==> config.mk <==
export PLATFORM = ihp-sg13g2
export DESIGN_NAME = minmax_reduce_flat
export DESIGN_NICKNAME = d
export VERILOG_FILES = /design/src/rtl/minmax_reduce_if.sv /design/src/rtl/minmax_reduce.sv /design/src/flat_wrapper.sv
export SDC_FILE = /design/constraint.sdc
export NUM_CORES = 1
export LEC_CHECK = 0
export BUFFER_PORTS_ARGS = -buffer_cell sg13g2_buf_2
export CORE_MARGIN = 30
export CORE_UTILIZATION = 50
export DETAILED_ROUTE_END_ITERATION = 16
export GPL_TIMING_DRIVEN = 1
export HOLD_SLACK_MARGIN = 0.03
export PLACE_DENSITY_LB_ADDON = 0.25
export SETUP_SLACK_MARGIN = 0.4
export SLEW_MARGIN = 20
export SYNTH_ARGS = -nofsm -noshare
export SYNTH_HDL_FRONTEND = slang
export SYNTH_SLANG_ARGS = --single-unit
==> constraint.sdc <==
create_clock -name clk -period 4.5 [get_ports clk]
set_input_delay 0.225 -clock clk [delete_from_list [all_inputs] [get_ports clk]]
set_output_delay 0.225 -clock clk [all_outputs]
set_load 0.02 [all_outputs]
==> src/rtl/minmax_reduce_if.sv <==
// minmax_reduce_if: controller handshake and RAM read port of the min/max reduction engine
// slave: the engine; master: the controller and RAM side
// start_in/mode/length in, busy/done_out/err_out/result/result_idx out; rd_en/rd_addr out, data in
interface minmax_reduce_if #(
  parameter int width = 10,
  parameter int addr_width = 10
);
  logic start_in;
  logic mode;
  logic [addr_width-1:0] length;
  logic [width-1:0] data;
  logic rd_en;
  logic [addr_width-1:0] rd_addr;
  logic busy;
  logic done_out;
  logic err_out;
  logic [width-1:0] result;
  logic [addr_width-1:0] result_idx;
  modport slave (
    input start_in, mode, length, data,
    output rd_en, rd_addr, busy, done_out, err_out, result, result_idx
  );
  modport master (
    output start_in, mode, length, data,
    input rd_en, rd_addr, busy, done_out, err_out, result, result_idx
  );
endinterface

==> src/rtl/minmax_reduce.sv <==
// minmax_reduce: scans a vector in a synchronous RAM and returns its max or min value and index
// clk: rising-edge clock; rst: asynchronous active-low reset
// bus (slave): start_in/mode/length in, busy/done_out/err_out/result/result_idx out,
//              rd_en/rd_addr out to the RAM, data in from the RAM
module minmax_reduce #(
  parameter int width = 10,
  parameter int addr_width = 10,
  parameter int rd_latency = 1,
  parameter int signed_cmp = 0
) (
  input logic clk,
  input logic rst,
  minmax_reduce_if.slave bus
);
  typedef enum logic [1:0] {IDLE, ISSUE, DRAIN, DONE} state_t;
  state_t state, state_n;
  logic [addr_width-1:0] len, recv, addr, idx;
  logic [width-1:0] res;
  logic [rd_latency-1:0] vld;
  logic rd_en, mode_q, seen, accept, take, last_issue, last_take, gt, lt, better;
  assign accept = state == IDLE && bus.start_in;
  // vld[i] marks a request issued i+1 cycles ago; the top bit lines up with its RAM data
  assign take = vld[rd_latency-1];
  assign last_issue = addr == len - addr_width'(1);
  assign last_take = take && recv == len - addr_width'(1);
  assign gt = signed_cmp != 0 ? ($signed(bus.data) > $signed(res)) : (bus.data > res);
  assign lt = signed_cmp != 0 ? ($signed(bus.data) < $signed(res)) : (bus.data < res);
  assign better = mode_q ? lt : gt;
  always_ff @(posedge clk or negedge rst) begin
    if (!rst) state <= IDLE;
    else state <= state_n;
  end
  always_comb begin
    state_n = state;
    if (accept) state_n = bus.length == '0 ? DONE : ISSUE;
    else if (state == ISSUE && last_issue) state_n = DRAIN;
    else if (state == DRAIN && last_take) state_n = DONE;
    else if (state == DONE) state_n = IDLE;
  end
  always_ff @(posedge clk or negedge rst) begin
    if (!rst) begin
      rd_en <= 1'b0;
      addr <= '0;
      len <= '0;
      recv <= '0;
      idx <= '0;
      res <= '0;
      vld <= '0;
      mode_q <= 1'b0;
      seen <= 1'b0;
    end else begin
      rd_en <= state_n == ISSUE;
      vld <= rd_latency'({vld, rd_en});
      if (accept) begin
        len <= bus.length;
        mode_q <= bus.mode;
        addr <= '0;
        recv <= '0;
        seen <= 1'b0;
        res <= '0;
        idx <= '0;
      end else if (state == ISSUE && !last_issue) addr <= addr + addr_width'(1);
      // the first element loads unconditionally; later ones only on a strict win, so ties keep the earlier index
      if (take) begin
        recv <= recv + addr_width'(1);
        seen <= 1'b1;
        if (!seen || better) begin
          res <= bus.data;
          idx <= recv;
        end
      end
    end
  end
  assign bus.rd_en = rd_en;
  assign bus.rd_addr = addr;
  assign bus.busy = state == ISSUE || state == DRAIN;
  assign bus.done_out = state == DONE;
  assign bus.err_out = state == DONE && len == '0;
  assign bus.result = res;
  assign bus.result_idx = idx;
endmodule

==> src/flat_wrapper.sv <==
// flat-port wrapper written by rule: the top's interface ports become plain ports
module minmax_reduce_flat 
#(
  parameter int width = 10,
  parameter int addr_width = 10,
  parameter int rd_latency = 1,
  parameter int signed_cmp = 0
)
  (clk, rst, bus_start_in, bus_mode, bus_length, bus_data, bus_rd_en, bus_rd_addr, bus_busy, bus_done_out, bus_err_out, bus_result, bus_result_idx);
  minmax_reduce_if #(.width(width), .addr_width(addr_width)) bus_i ();
  input logic clk;
  input logic rst;
  input wire logic [$bits(bus_i.start_in)-1:0] bus_start_in;
  input wire logic [$bits(bus_i.mode)-1:0] bus_mode;
  input wire logic [$bits(bus_i.length)-1:0] bus_length;
  input wire logic [$bits(bus_i.data)-1:0] bus_data;
  output wire logic [$bits(bus_i.rd_en)-1:0] bus_rd_en;
  output wire logic [$bits(bus_i.rd_addr)-1:0] bus_rd_addr;
  output wire logic [$bits(bus_i.busy)-1:0] bus_busy;
  output wire logic [$bits(bus_i.done_out)-1:0] bus_done_out;
  output wire logic [$bits(bus_i.err_out)-1:0] bus_err_out;
  output wire logic [$bits(bus_i.result)-1:0] bus_result;
  output wire logic [$bits(bus_i.result_idx)-1:0] bus_result_idx;
  assign bus_i.start_in = bus_start_in;
  assign bus_i.mode = bus_mode;
  assign bus_i.length = bus_length;
  assign bus_i.data = bus_data;
  assign bus_rd_en = bus_i.rd_en;
  assign bus_rd_addr = bus_i.rd_addr;
  assign bus_busy = bus_i.busy;
  assign bus_done_out = bus_i.done_out;
  assign bus_err_out = bus_i.err_out;
  assign bus_result = bus_i.result;
  assign bus_result_idx = bus_i.result_idx;
  minmax_reduce #(.width(width), .addr_width(addr_width), .rd_latency(rd_latency), .signed_cmp(signed_cmp)) u_core (.clk(clk), .rst(rst), .bus(bus_i));
endmodule
==> results of run 1 <==
-- cells by family (layout without fill, tap and decap cells) --
kind of cell              after synthesis  count (layout)  synth area share [%]
and+or+nand+nor                       172             172                 25.04
AOI/OAI and AO/OA                      70              70                 11.24
DFF                                    56              56                 41.88
buffers and inverters                  46             108                 7.036
muxes                                  34              34                 9.474
xor gates and xnor gates               24              24                 5.319
-- registers in the layout, indices dropped and copies added (netlist names) --
register and cells:
u_core.seen 1, u_core.take 1, u_core.bus.rd_addr 10, u_core.bus.result 10
u_core.len 10, u_core.bus.result_idx 10, u_core.bus.rd_en 1, u_core.mode_q 1
u_core.state 2, u_core.recv 10
-- through the flow --
step	hold WS (ns)	cell area, sq um	power [uW]	setup WS [ns]	cells
finish	0.1588	7018	2181	2.694	464
global route	0.1472	7018	2313	2.542	464
CTS	0.1488	7018	2195	2.673	464
detailed placement	0.2015	6887	2016	2.599	455
global placement	0.1981	6887	1989	2.680	455
floorplan	0.2506	6550	1842	2.905	402
-- per-layer routing --
| metal | vias to the layer above | global-route usage [%] |
|---|---|---|
| Metal5 | - | 0 |
| Metal4 | 0 | 0.02894 |
| Metal3 | 36 | 8.994 |
| Metal2 | 1324 | 13.75 |
| Metal1 | 1557 | - |
-- final timing paths --
kind | startpoint | cells past startpoint | endpoint
max in group asynchronous | rst | 4 | u_core.bus.result[8]$_DFF_PN0_
min in group asynchronous | rst | 2 | u_core.bus.rd_addr[9]$_DFFE_PN0P_
hold reg to reg | u_core.bus.rd_en$_DFF_PN0_ | 0 | u_core.take$_DFF_PN0_
setup / recovery | u_core.len[0]$_DFFE_PN0P_ | 9 | u_core.bus.rd_addr[4]$_DFFE_PN0P_
setup reg to reg | u_core.len[0]$_DFFE_PN0P_ | 9 | u_core.bus.rd_addr[4]$_DFFE_PN0P_
hold / removal | bus_length[5] | 3 | u_core.len[5]$_DFFE_PN0P_
-- worst register-to-register path, stage delays in order, from the launching register on --
cell and delay (ns):
dfrbpq_1 0.28, buf_1 0.20, or4_2 0.17, a21oi_1 0.07
a221oi_1 0.18, a21oi_2 0.11, or4_2 0.33, buf_1 0.13
nand4_1 0.06, mux2_1 0.16
-- cells in the mapped netlist (all sizes together), types with 7 or more instances --
| cell | n | area [sq um] |
|---|---|---|
| o21ai | 31 | 281.2 |
| a21o | 8 | 101.6 |
| inv | 13 | 70.76 |
| a221oi | 7 | 101.6 |
| xor2 | 8 | 116.1 |
| dfrbpq | 56 | 2743 |
| nor3 | 12 | 123.4 |
| buf | 33 | 390.1 |
| mux2 | 34 | 620.5 |
| nand2b | 14 | 132.5 |
| a21oi | 20 | 208.7 |
| xnor2 | 16 | 232.2 |
| nand4 | 8 | 87.09 |
| nor4 | 8 | 108.9 |
| nor2b | 23 | 208.7 |
| and2 | 25 | 226.8 |
| nand3b | 11 | 139.7 |
| nand2 | 29 | 210.5 |
| nor2 | 22 | 159.7 |
-- final cells by class --
cell class / count / area share [%]
timing repair buffer: 86 / 10.37
inverter: 13 / 1.008
clock buffer: 9 / 1.861
multi-input combinational: 300 / 47.67
sequential: 56 / 39.09
-- power groups by stage --
stage          sequential [uW]  combinational (uW)  clock (uW)
2_1_floorplan             1070                 775           0
3_3_place_gp              1100                 884           0
3_5_place_dp              1110                 905           0
4_1_cts                   1100                 907         187
5_1_grt                   1120                 988         203
6_report                  1100                 901         182
==> flow_summary.json, run 1 <==
{
  "r2r_setup_slack_ns": 2.69,
  "switchingPower_uw": 695.1,
  "area_growth_pct": 7.147,
  "maxCapViolations": 0,
  "cp-start-kind": "register",
  "nets": 490,
  "cts_setup_buffers": 0,
  "ant_nets": 0,
  "maxSlewHeadroom_pct": 86.95,
  "drive_above_1_share_pct": 17.24,
  "synthesis.nets": 426,
  "start_util_pct": 50.77,
  "dr_wl_metal4_um": 181,
  "metal2Wirelength_um": 6681,
  "design.die.area_sq_um": 30430,
  "endpoint_kind": "register",
  "coreArea_sq_um": 12900,
  "pwr-share-clk_pct": 8.3,
  "finalMaxSlewViolations": 0,
  "rsz0062_at_grt": "no",
  "setup_violations": 0,
  "path_clk_slew_ns": 0.06,
  "yosysSeqAreaShare_pct": 41.88,
  "cts_tree": "built",
  "rows": 30,
  "cts_inserted_buffers": 9,
  "wl_per_cell_um": 27.28,
  "worst-endpoint-arrival_ns": 1.93,
  "ir_worst_vdd_uv": 3991,
  "max_freq_ghz": 0.5537,
  "cts_max_level": 3,
  "seq_power_share_pct": 50.3,
  "drtIter0Drc": 132,
  "gp_congestion": 0.5154,
  "vias_per_cell": 6.287,
  "synth_ff_type": "dfrbpq_1",
  "routed_wl_um": 12660,
  "final_hold_viol_count": 0,
  "cp.required_ns": 4.62,
  "drcViolationCount": 0,
  "antenna_cells": 0,
  "fin_tns_setup_ns": 0,
  "place_hpwl_um": 10040,
  "die_h_um": 174.5,
  "portBuffers": 57,
  "die_w_um": 174.5,
  "numClockSinks": 56,
  "n_fill_cell": 746,
  "fin_worst_skew_ns": 0.01190,
  "cts_root_buffer": "buf_4",
  "path_max_fanout": 8,
  "synth.distinct_cells": 35,
  "regArea_sq_um": 2743,
  "power.switching_fraction_pct": 31.87,
  "num_io_pins": 58,
  "firstDrtPassIters": 4,
  "outcome": "complete, no violations",
  "post_cts_resized": 0,
  "cpPeakStageDelay_ns": 0.33,
  "min_path_type": "primary input to register",
  "clockBufferDepth": 2,
  "grt_max_degree": 9,
  "p_per_area_nw_per_um2": 310.8,
  "grt_overflow": 0,
  "metal3_wirelength_um": 5794,
  "crit_type": "register to register",
  "power_frac_comb_pct": 41.3,
  "top_layer": "Metal4",
  "holdBufCountCts": 0,
  "dr_total_vias": 2917,
  "p_leak_uw": 0.3964,
  "layout_common_cells": "buf_2, dfrbpq_1, mux2_1, o21ai_1",
  "crit_slowest_cell": "or4_2",
  "multi_input_area_sq_um": 3346,
  "grt_pass1_vias": 3041,
  "cp_num_buf_inv": 2,
  "worstPathCellList": "buf_1 -> or4_2 -> a21oi_1 -> a221oi_1 -> a21oi_2 -> or4_2 -> buf_1 -> nand4_1 -> mux2_1",
  "n_tap_cell": 0,
  "synthCells": 402,
  "post-route-min-period_ns": 1.806,
  "finalCritPeriodShare_pct": 40.13,
  "clk_latency_ns": 0.24,
  "grt_first_pass_wirelength_um": 19920,
  "syn_area_per_cell_sq_um": 16.29,
  "drv_fanout": 0,
  "layout_commonest_cell": "buf_2",
  "track_usage_pct": 5.564,
  "grt_antenna_before_repair": 0,
  "intPower_uw": 1486,
  "post-route-util_pct": 54.40,
  "yosysWarnings": 1,
  "worst_pin_slew_ns": 0.3273,
  "synth_seq_cells": 56,
  "syn_area_sq_um": 6550,
  "crit_family": "simple AND/OR/NAND/NOR gates"
}
Power figures use the tool's default switching activity.
==> run 2, diff against run 1 <==
Clock period 4.5 ns to 1.74 ns, I/O delays scaled along.
==> flow_summary.json, run 2 (synthesis gave the netlist of run 1 again) <==
{
  "min_path_type": "primary input to register",
  "final_hold_viol_count": 0,
  "dr_total_vias": 3150,
  "path_max_fanout": 8,
  "cpPeakStageDelay_ns": 0.31,
  "n_tap_cell": 0,
  "design.die.area_sq_um": 30430,
  "clockBufferDepth": 2,
  "dp_slack_ns": 0.1159,
  "rsz0062_at_grt": "yes",
  "post-route-util_pct": 60.66,
  "path_clk_slew_ns": 0.06,
  "grt_antenna_before_repair": 0,
  "ant_nets": 0,
  "p_leak_uw": 0.3667,
  "vias_per_cell": 6.117,
  "die_h_um": 174.5,
  "routed_wl_um": 13450,
  "maxCapViolations": 0,
  "cts_max_level": 3,
  "grt_overflow": 0,
  "fin_worst_skew_ns": 0.008230,
  "post-route-min-period_ns": 1.539,
  "drcViolationCount": 0,
  "grt_first_pass_wirelength_um": 20330,
  "nets": 534,
  "rows": 30,
  "layout_common_cells": "buf_2, buf_1, dfrbpq_1, mux2_1, o21ai_1",
  "place_hpwl_um": 10260,
  "portBuffers": 57,
  "fin_tns_setup_ns": 0,
  "layout_commonest_cell": "buf_2",
  "worstPathCellList": "nor4_2 -> mux2_2 -> a221oi_1 -> a21oi_2 -> or4_2 -> nand4_1 -> mux2_1",
  "final_area_sq_um": 7826,
  "cp_num_buf_inv": 0,
  "worst_slack_ns": 0.2008,
  "worst-endpoint-arrival_ns": 1.68,
  "coreArea_sq_um": 12900,
  "outcome": "complete, no violations",
  "finalMaxSlewViolations": 0,
  "grt_pass1_vias": 3117,
  "cp-start-kind": "register",
  "gp_congestion": 0.5147,
  "finalCritPeriodShare_pct": 88.46,
  "start_util_pct": 50.77,
  "numClockSinks": 56,
  "hold_slack_ns": 0.05822,
  "antenna_cells": 0,
  "crit_family": "simple AND/OR/NAND/NOR gates",
  "max_freq_ghz": 0.6497,
  "area_growth_pct": 19.47,
  "cts_tree": "built",
  "worst_pin_slew_ns": 0.2598,
  "wl_per_cell_um": 26.12,
  "maxSlewHeadroom_pct": 89.64,
  "grt_max_degree": 9,
  "track_usage_pct": 5.784,
  "cts_inserted_buffers": 9,
  "cp.required_ns": 1.88,
  "crit_slowest_cell": "or4_2",
  "placed_cell_area_sq_um": 6956,
  "p_per_area_nw_per_um2": 815.0,
  "setup_violations": 0,
  "endpoint_kind": "register",
  "cts_root_buffer": "buf_4",
  "die_w_um": 174.5,
  "num_io_pins": 58,
  "drtIter0Drc": 208,
  "firstDrtPassIters": 4,
  "clk_latency_ns": 0.25,
  "crit_type": "register to register",
  "ir_worst_vdd_uv": 9865,
  "drv_fanout": 0,
  "drive_above_1_share_pct": 22.14
}
run 2: final timing paths:
path                            depth (start not counted)                        from                                 to  slack, ns
max in group asynchronous                               4                         rst     u_core.bus.result[3]$_DFF_PN0_       0.79
worst max-delay path                                    7   u_core.len[0]$_DFFE_PN0P_  u_core.bus.rd_addr[4]$_DFFE_PN0P_       0.20
worst max register to register                          7   u_core.len[0]$_DFFE_PN0P_  u_core.bus.rd_addr[4]$_DFFE_PN0P_       0.20
min in group asynchronous                               2                         rst  u_core.bus.rd_addr[8]$_DFFE_PN0P_       0.40
worst min register to register                          0  u_core.bus.rd_en$_DFF_PN0_              u_core.take$_DFF_PN0_       0.23
worst min-delay path                                    2                 bus_data[2]     u_core.bus.result[2]$_DFF_PN0_       0.06
run 2: stage by stage:
stage / cells / power (uW)
2_1_floorplan: 402 / 4802
3_3_place_gp: 462 / 5209
3_5_place_dp: 462 / 5268
4_1_cts: 493 / 6082
5_1_grt: 515 / 6723
6_report: 515 / 6378
run 2: layout make-up:
cell class	count	area [sq um]
flip-flops and latches	56	2762
fillers	677	5075
inverters	13	70.76
repair buffers	130	1395
clock buffers	16	181.4
multi-input cells	300	3417
run 2: report_power, final:
| group | total [uW] | switching [uW] | internal (uW) |
|---|---|---|---|
| clock network | 527 | 291 | 236 |
| logic | 3000 | 1280 | 1730 |
| registers | 2850 | 402 | 2440 |
| total | 6380 | 1970 | 4410 |
run 2: layer usage:
| metal | GRT usage (%) | vias up | wire [um] |
|---|---|---|---|
| Metal5 | 0 | - | 0 |
| Metal4 | 0 | 0 | 312 |
| Metal3 | 8.972 | 57 | 5868 |
| Metal2 | 14.80 | 1441 | 7273 |
| Metal1 | - | 1652 | - |
run 2: what timing repair did:
item                                   in CTS  in global routing
resized for setup                          26                 15
endpoints found under the hold margin       6                 10
hold buffers                                5                 10
setup buffers                              10                 12
pin swaps                                  18                 14
setup endpoints to repair                  34                 35
==> run 3, diff against run 2 <==
==> constraint.sdc (replaced) <==
create_clock -name clk -period 1.74 [get_ports clk]
set_input_delay 0.435 -clock clk [delete_from_list [all_inputs] [get_ports clk]]
set_output_delay 0.435 -clock clk [all_outputs]
set_load 0.02 [all_outputs]
==> flow_summary.json, run 3 (synthesis gave the netlist of run 1 again) <==
{
  "maxSlewHeadroom_pct": 90.23,
  "num_io_pins": 58,
  "antenna_cells": 0,
  "design.die.area_sq_um": 30430,
  "cts_inserted_buffers": 9,
  "p_leak_uw": 0.3689,
  "drv_fanout": 0,
  "instances_no_fill": 511,
  "dp_cells": 469,
  "crit_slowest_cell": "or4_2",
  "finalCritPeriodShare_pct": 89.17,
  "fin_worst_skew_ns": 0.01067,
  "crit_type": "register to register",
  "dr_wl_metal4_um": 529,
  "area_growth_pct": 19.14,
  "maxCapViolations": 0,
  "post-route-min-period_ns": 1.552,
  "grt_max_degree": 9,
  "numClockSinks": 56,
  "path_max_fanout": 7,
  "cts_tree": "built",
  "grt_first_pass_wirelength_um": 21380,
  "p_per_area_nw_per_um2": 814.0,
  "die_w_um": 174.5,
  "metal3_wirelength_um": 5536,
  "dr_total_vias": 3133,
  "grt_pass1_vias": 3089,
  "cpPeakStageDelay_ns": 0.29,
  "drcViolationCount": 0,
  "drive_above_1_share_pct": 25.44,
  "setup_violations": 0,
  "track_usage_pct": 6.086,
  "routed_wl_um": 13890,
  "layout_common_cells": "buf_2, buf_1, dfrbpq_1, mux2_1, o21ai_1",
  "portBuffers": 57,
  "grt_antenna_before_repair": 0,
  "worstPathCellList": "nor4_2 -> mux2_2 -> a221oi_1 -> a21oi_2 -> or4_2 -> buf_1 -> a21o_1 -> o21ai_1",
  "min_path_type": "register to register",
  "layout_commonest_cell": "buf_2",
  "clk_latency_ns": 0.24,
  "final_hold_viol_count": 0,
  "cp-start-kind": "register",
  "die_h_um": 174.5,
  "worst-endpoint-arrival_ns": 1.66,
  "firstDrtPassIters": 4,
  "ant_nets": 0,
  "post-route-util_pct": 60.49,
  "nets": 530,
  "cp.required_ns": 1.85,
  "drtIter0Drc": 213,
  "outcome": "complete, no violations",
  "ir_worst_vdd_uv": 10720,
  "rsz0062_at_grt": "yes",
  "vias_per_cell": 6.131,
  "cts_max_level": 3,
  "clockBufferDepth": 2,
  "gp_congestion": 0.5110,
  "n_fill_cell": 684,
  "rows": 30,
  "grt_overflow": 0,
  "finalMaxSlewViolations": 0,
  "metal2Wirelength_um": 7825,
  "endpoint_kind": "register",
  "place_hpwl_um": 10560,
  "coreArea_sq_um": 12900,
  "worst_pin_slew_ns": 0.2450,
  "start_util_pct": 50.77,
  "cts_root_buffer": "buf_4",
  "path_clk_slew_ns": 0.06,
  "n_tap_cell": 0,
  "max_freq_ghz": 0.6445,
  "wl_per_cell_um": 27.19
}
## run 3: cell types whose count changed in the layout (fill, tap and decap cells not counted), sizes merged
cell / change
dlygate4sd3: -15
buf: +11
## run 3: where the power goes
part	total [uW]	internal [uW]	switching (uW)
Sequential	2830	2450	383
Combinational	3000	1680	1320
Clock	524	236	288
## run 3: repair_timing
action	4_1_cts	5_1_grt
hold buffers	0	0
endpoints found under the setup margin	36	36
gates resized for setup	32	18
setup buffers	15	11
pin swaps	21	23
## run 3: critical path, delay by kind of cell, from the launching register on
family / cells / cell delay [ns]
buffers and inverters: 1 / 0.11
AND/OR/NAND/NOR: 2 / 0.47
multiplexers: 1 / 0.23
flip-flops: 1 / 0.21
AO/OA/AOI/OAI: 4 / 0.43
## run 3: layout make-up
cell class / instances / area [sq um] / share of cell area (%)
timing repair buffer: 126 / 1321 / 16.93
inverter: 13 / 72.58 / 0.9300
clock buffer: 16 / 181.4 / 2.325
multi-input combinational: 300 / 3464 / 44.39
sequential: 56 / 2765 / 35.43
## run 3: stage by stage
step | setup TNS [ns] | total power [uW] | hold slack, ns | instance area (sq um) | setup WS (ns)
after global placement | 0 | 5314 | 0.1971 | 7100 | 0.02839
after detailed placement | -0.07451 | 5398 | 0.2010 | 7100 | -0.01138
after CTS | 0 | 6275 | 0.2153 | 7642 | 0.1798
after floorplan | 0 | 4840 | 0.2506 | 6624 | 0.2130
after global routing | 0 | 6712 | 0.2218 | 7804 | 0.1308
final | 0 | 6352 | 0.2170 | 7804 | 0.1884
## run 3: final timing paths
check                      cells past startpoint                        from                            endpoint  slack [ns]
hold reg to reg                                0  u_core.bus.rd_en$_DFF_PN0_               u_core.take$_DFF_PN0_        0.22
setup reg to reg                               8   u_core.len[2]$_DFFE_PN0P_   u_core.bus.rd_addr[8]$_DFFE_PN0P_        0.19
max in group asynchronous                      3                         rst  u_core.bus.result_idx[4]$_DFF_PN0_        0.90
hold / removal                                 0  u_core.bus.rd_en$_DFF_PN0_               u_core.take$_DFF_PN0_        0.22
setup / recovery                               8   u_core.len[2]$_DFFE_PN0P_   u_core.bus.rd_addr[8]$_DFFE_PN0P_        0.19
min in group asynchronous                      1                         rst   u_core.bus.rd_addr[0]$_DFFE_PN0P_        0.46
## run 3: routing by layer
layer   GRT usage, %  part of all wire, %  up-vias
Metal1             -                    -     1642
Metal2         16.65                   56     1409
Metal3         8.577                   40       82
Metal4       0.02894                  3.8        0
Metal5             0                    0        -
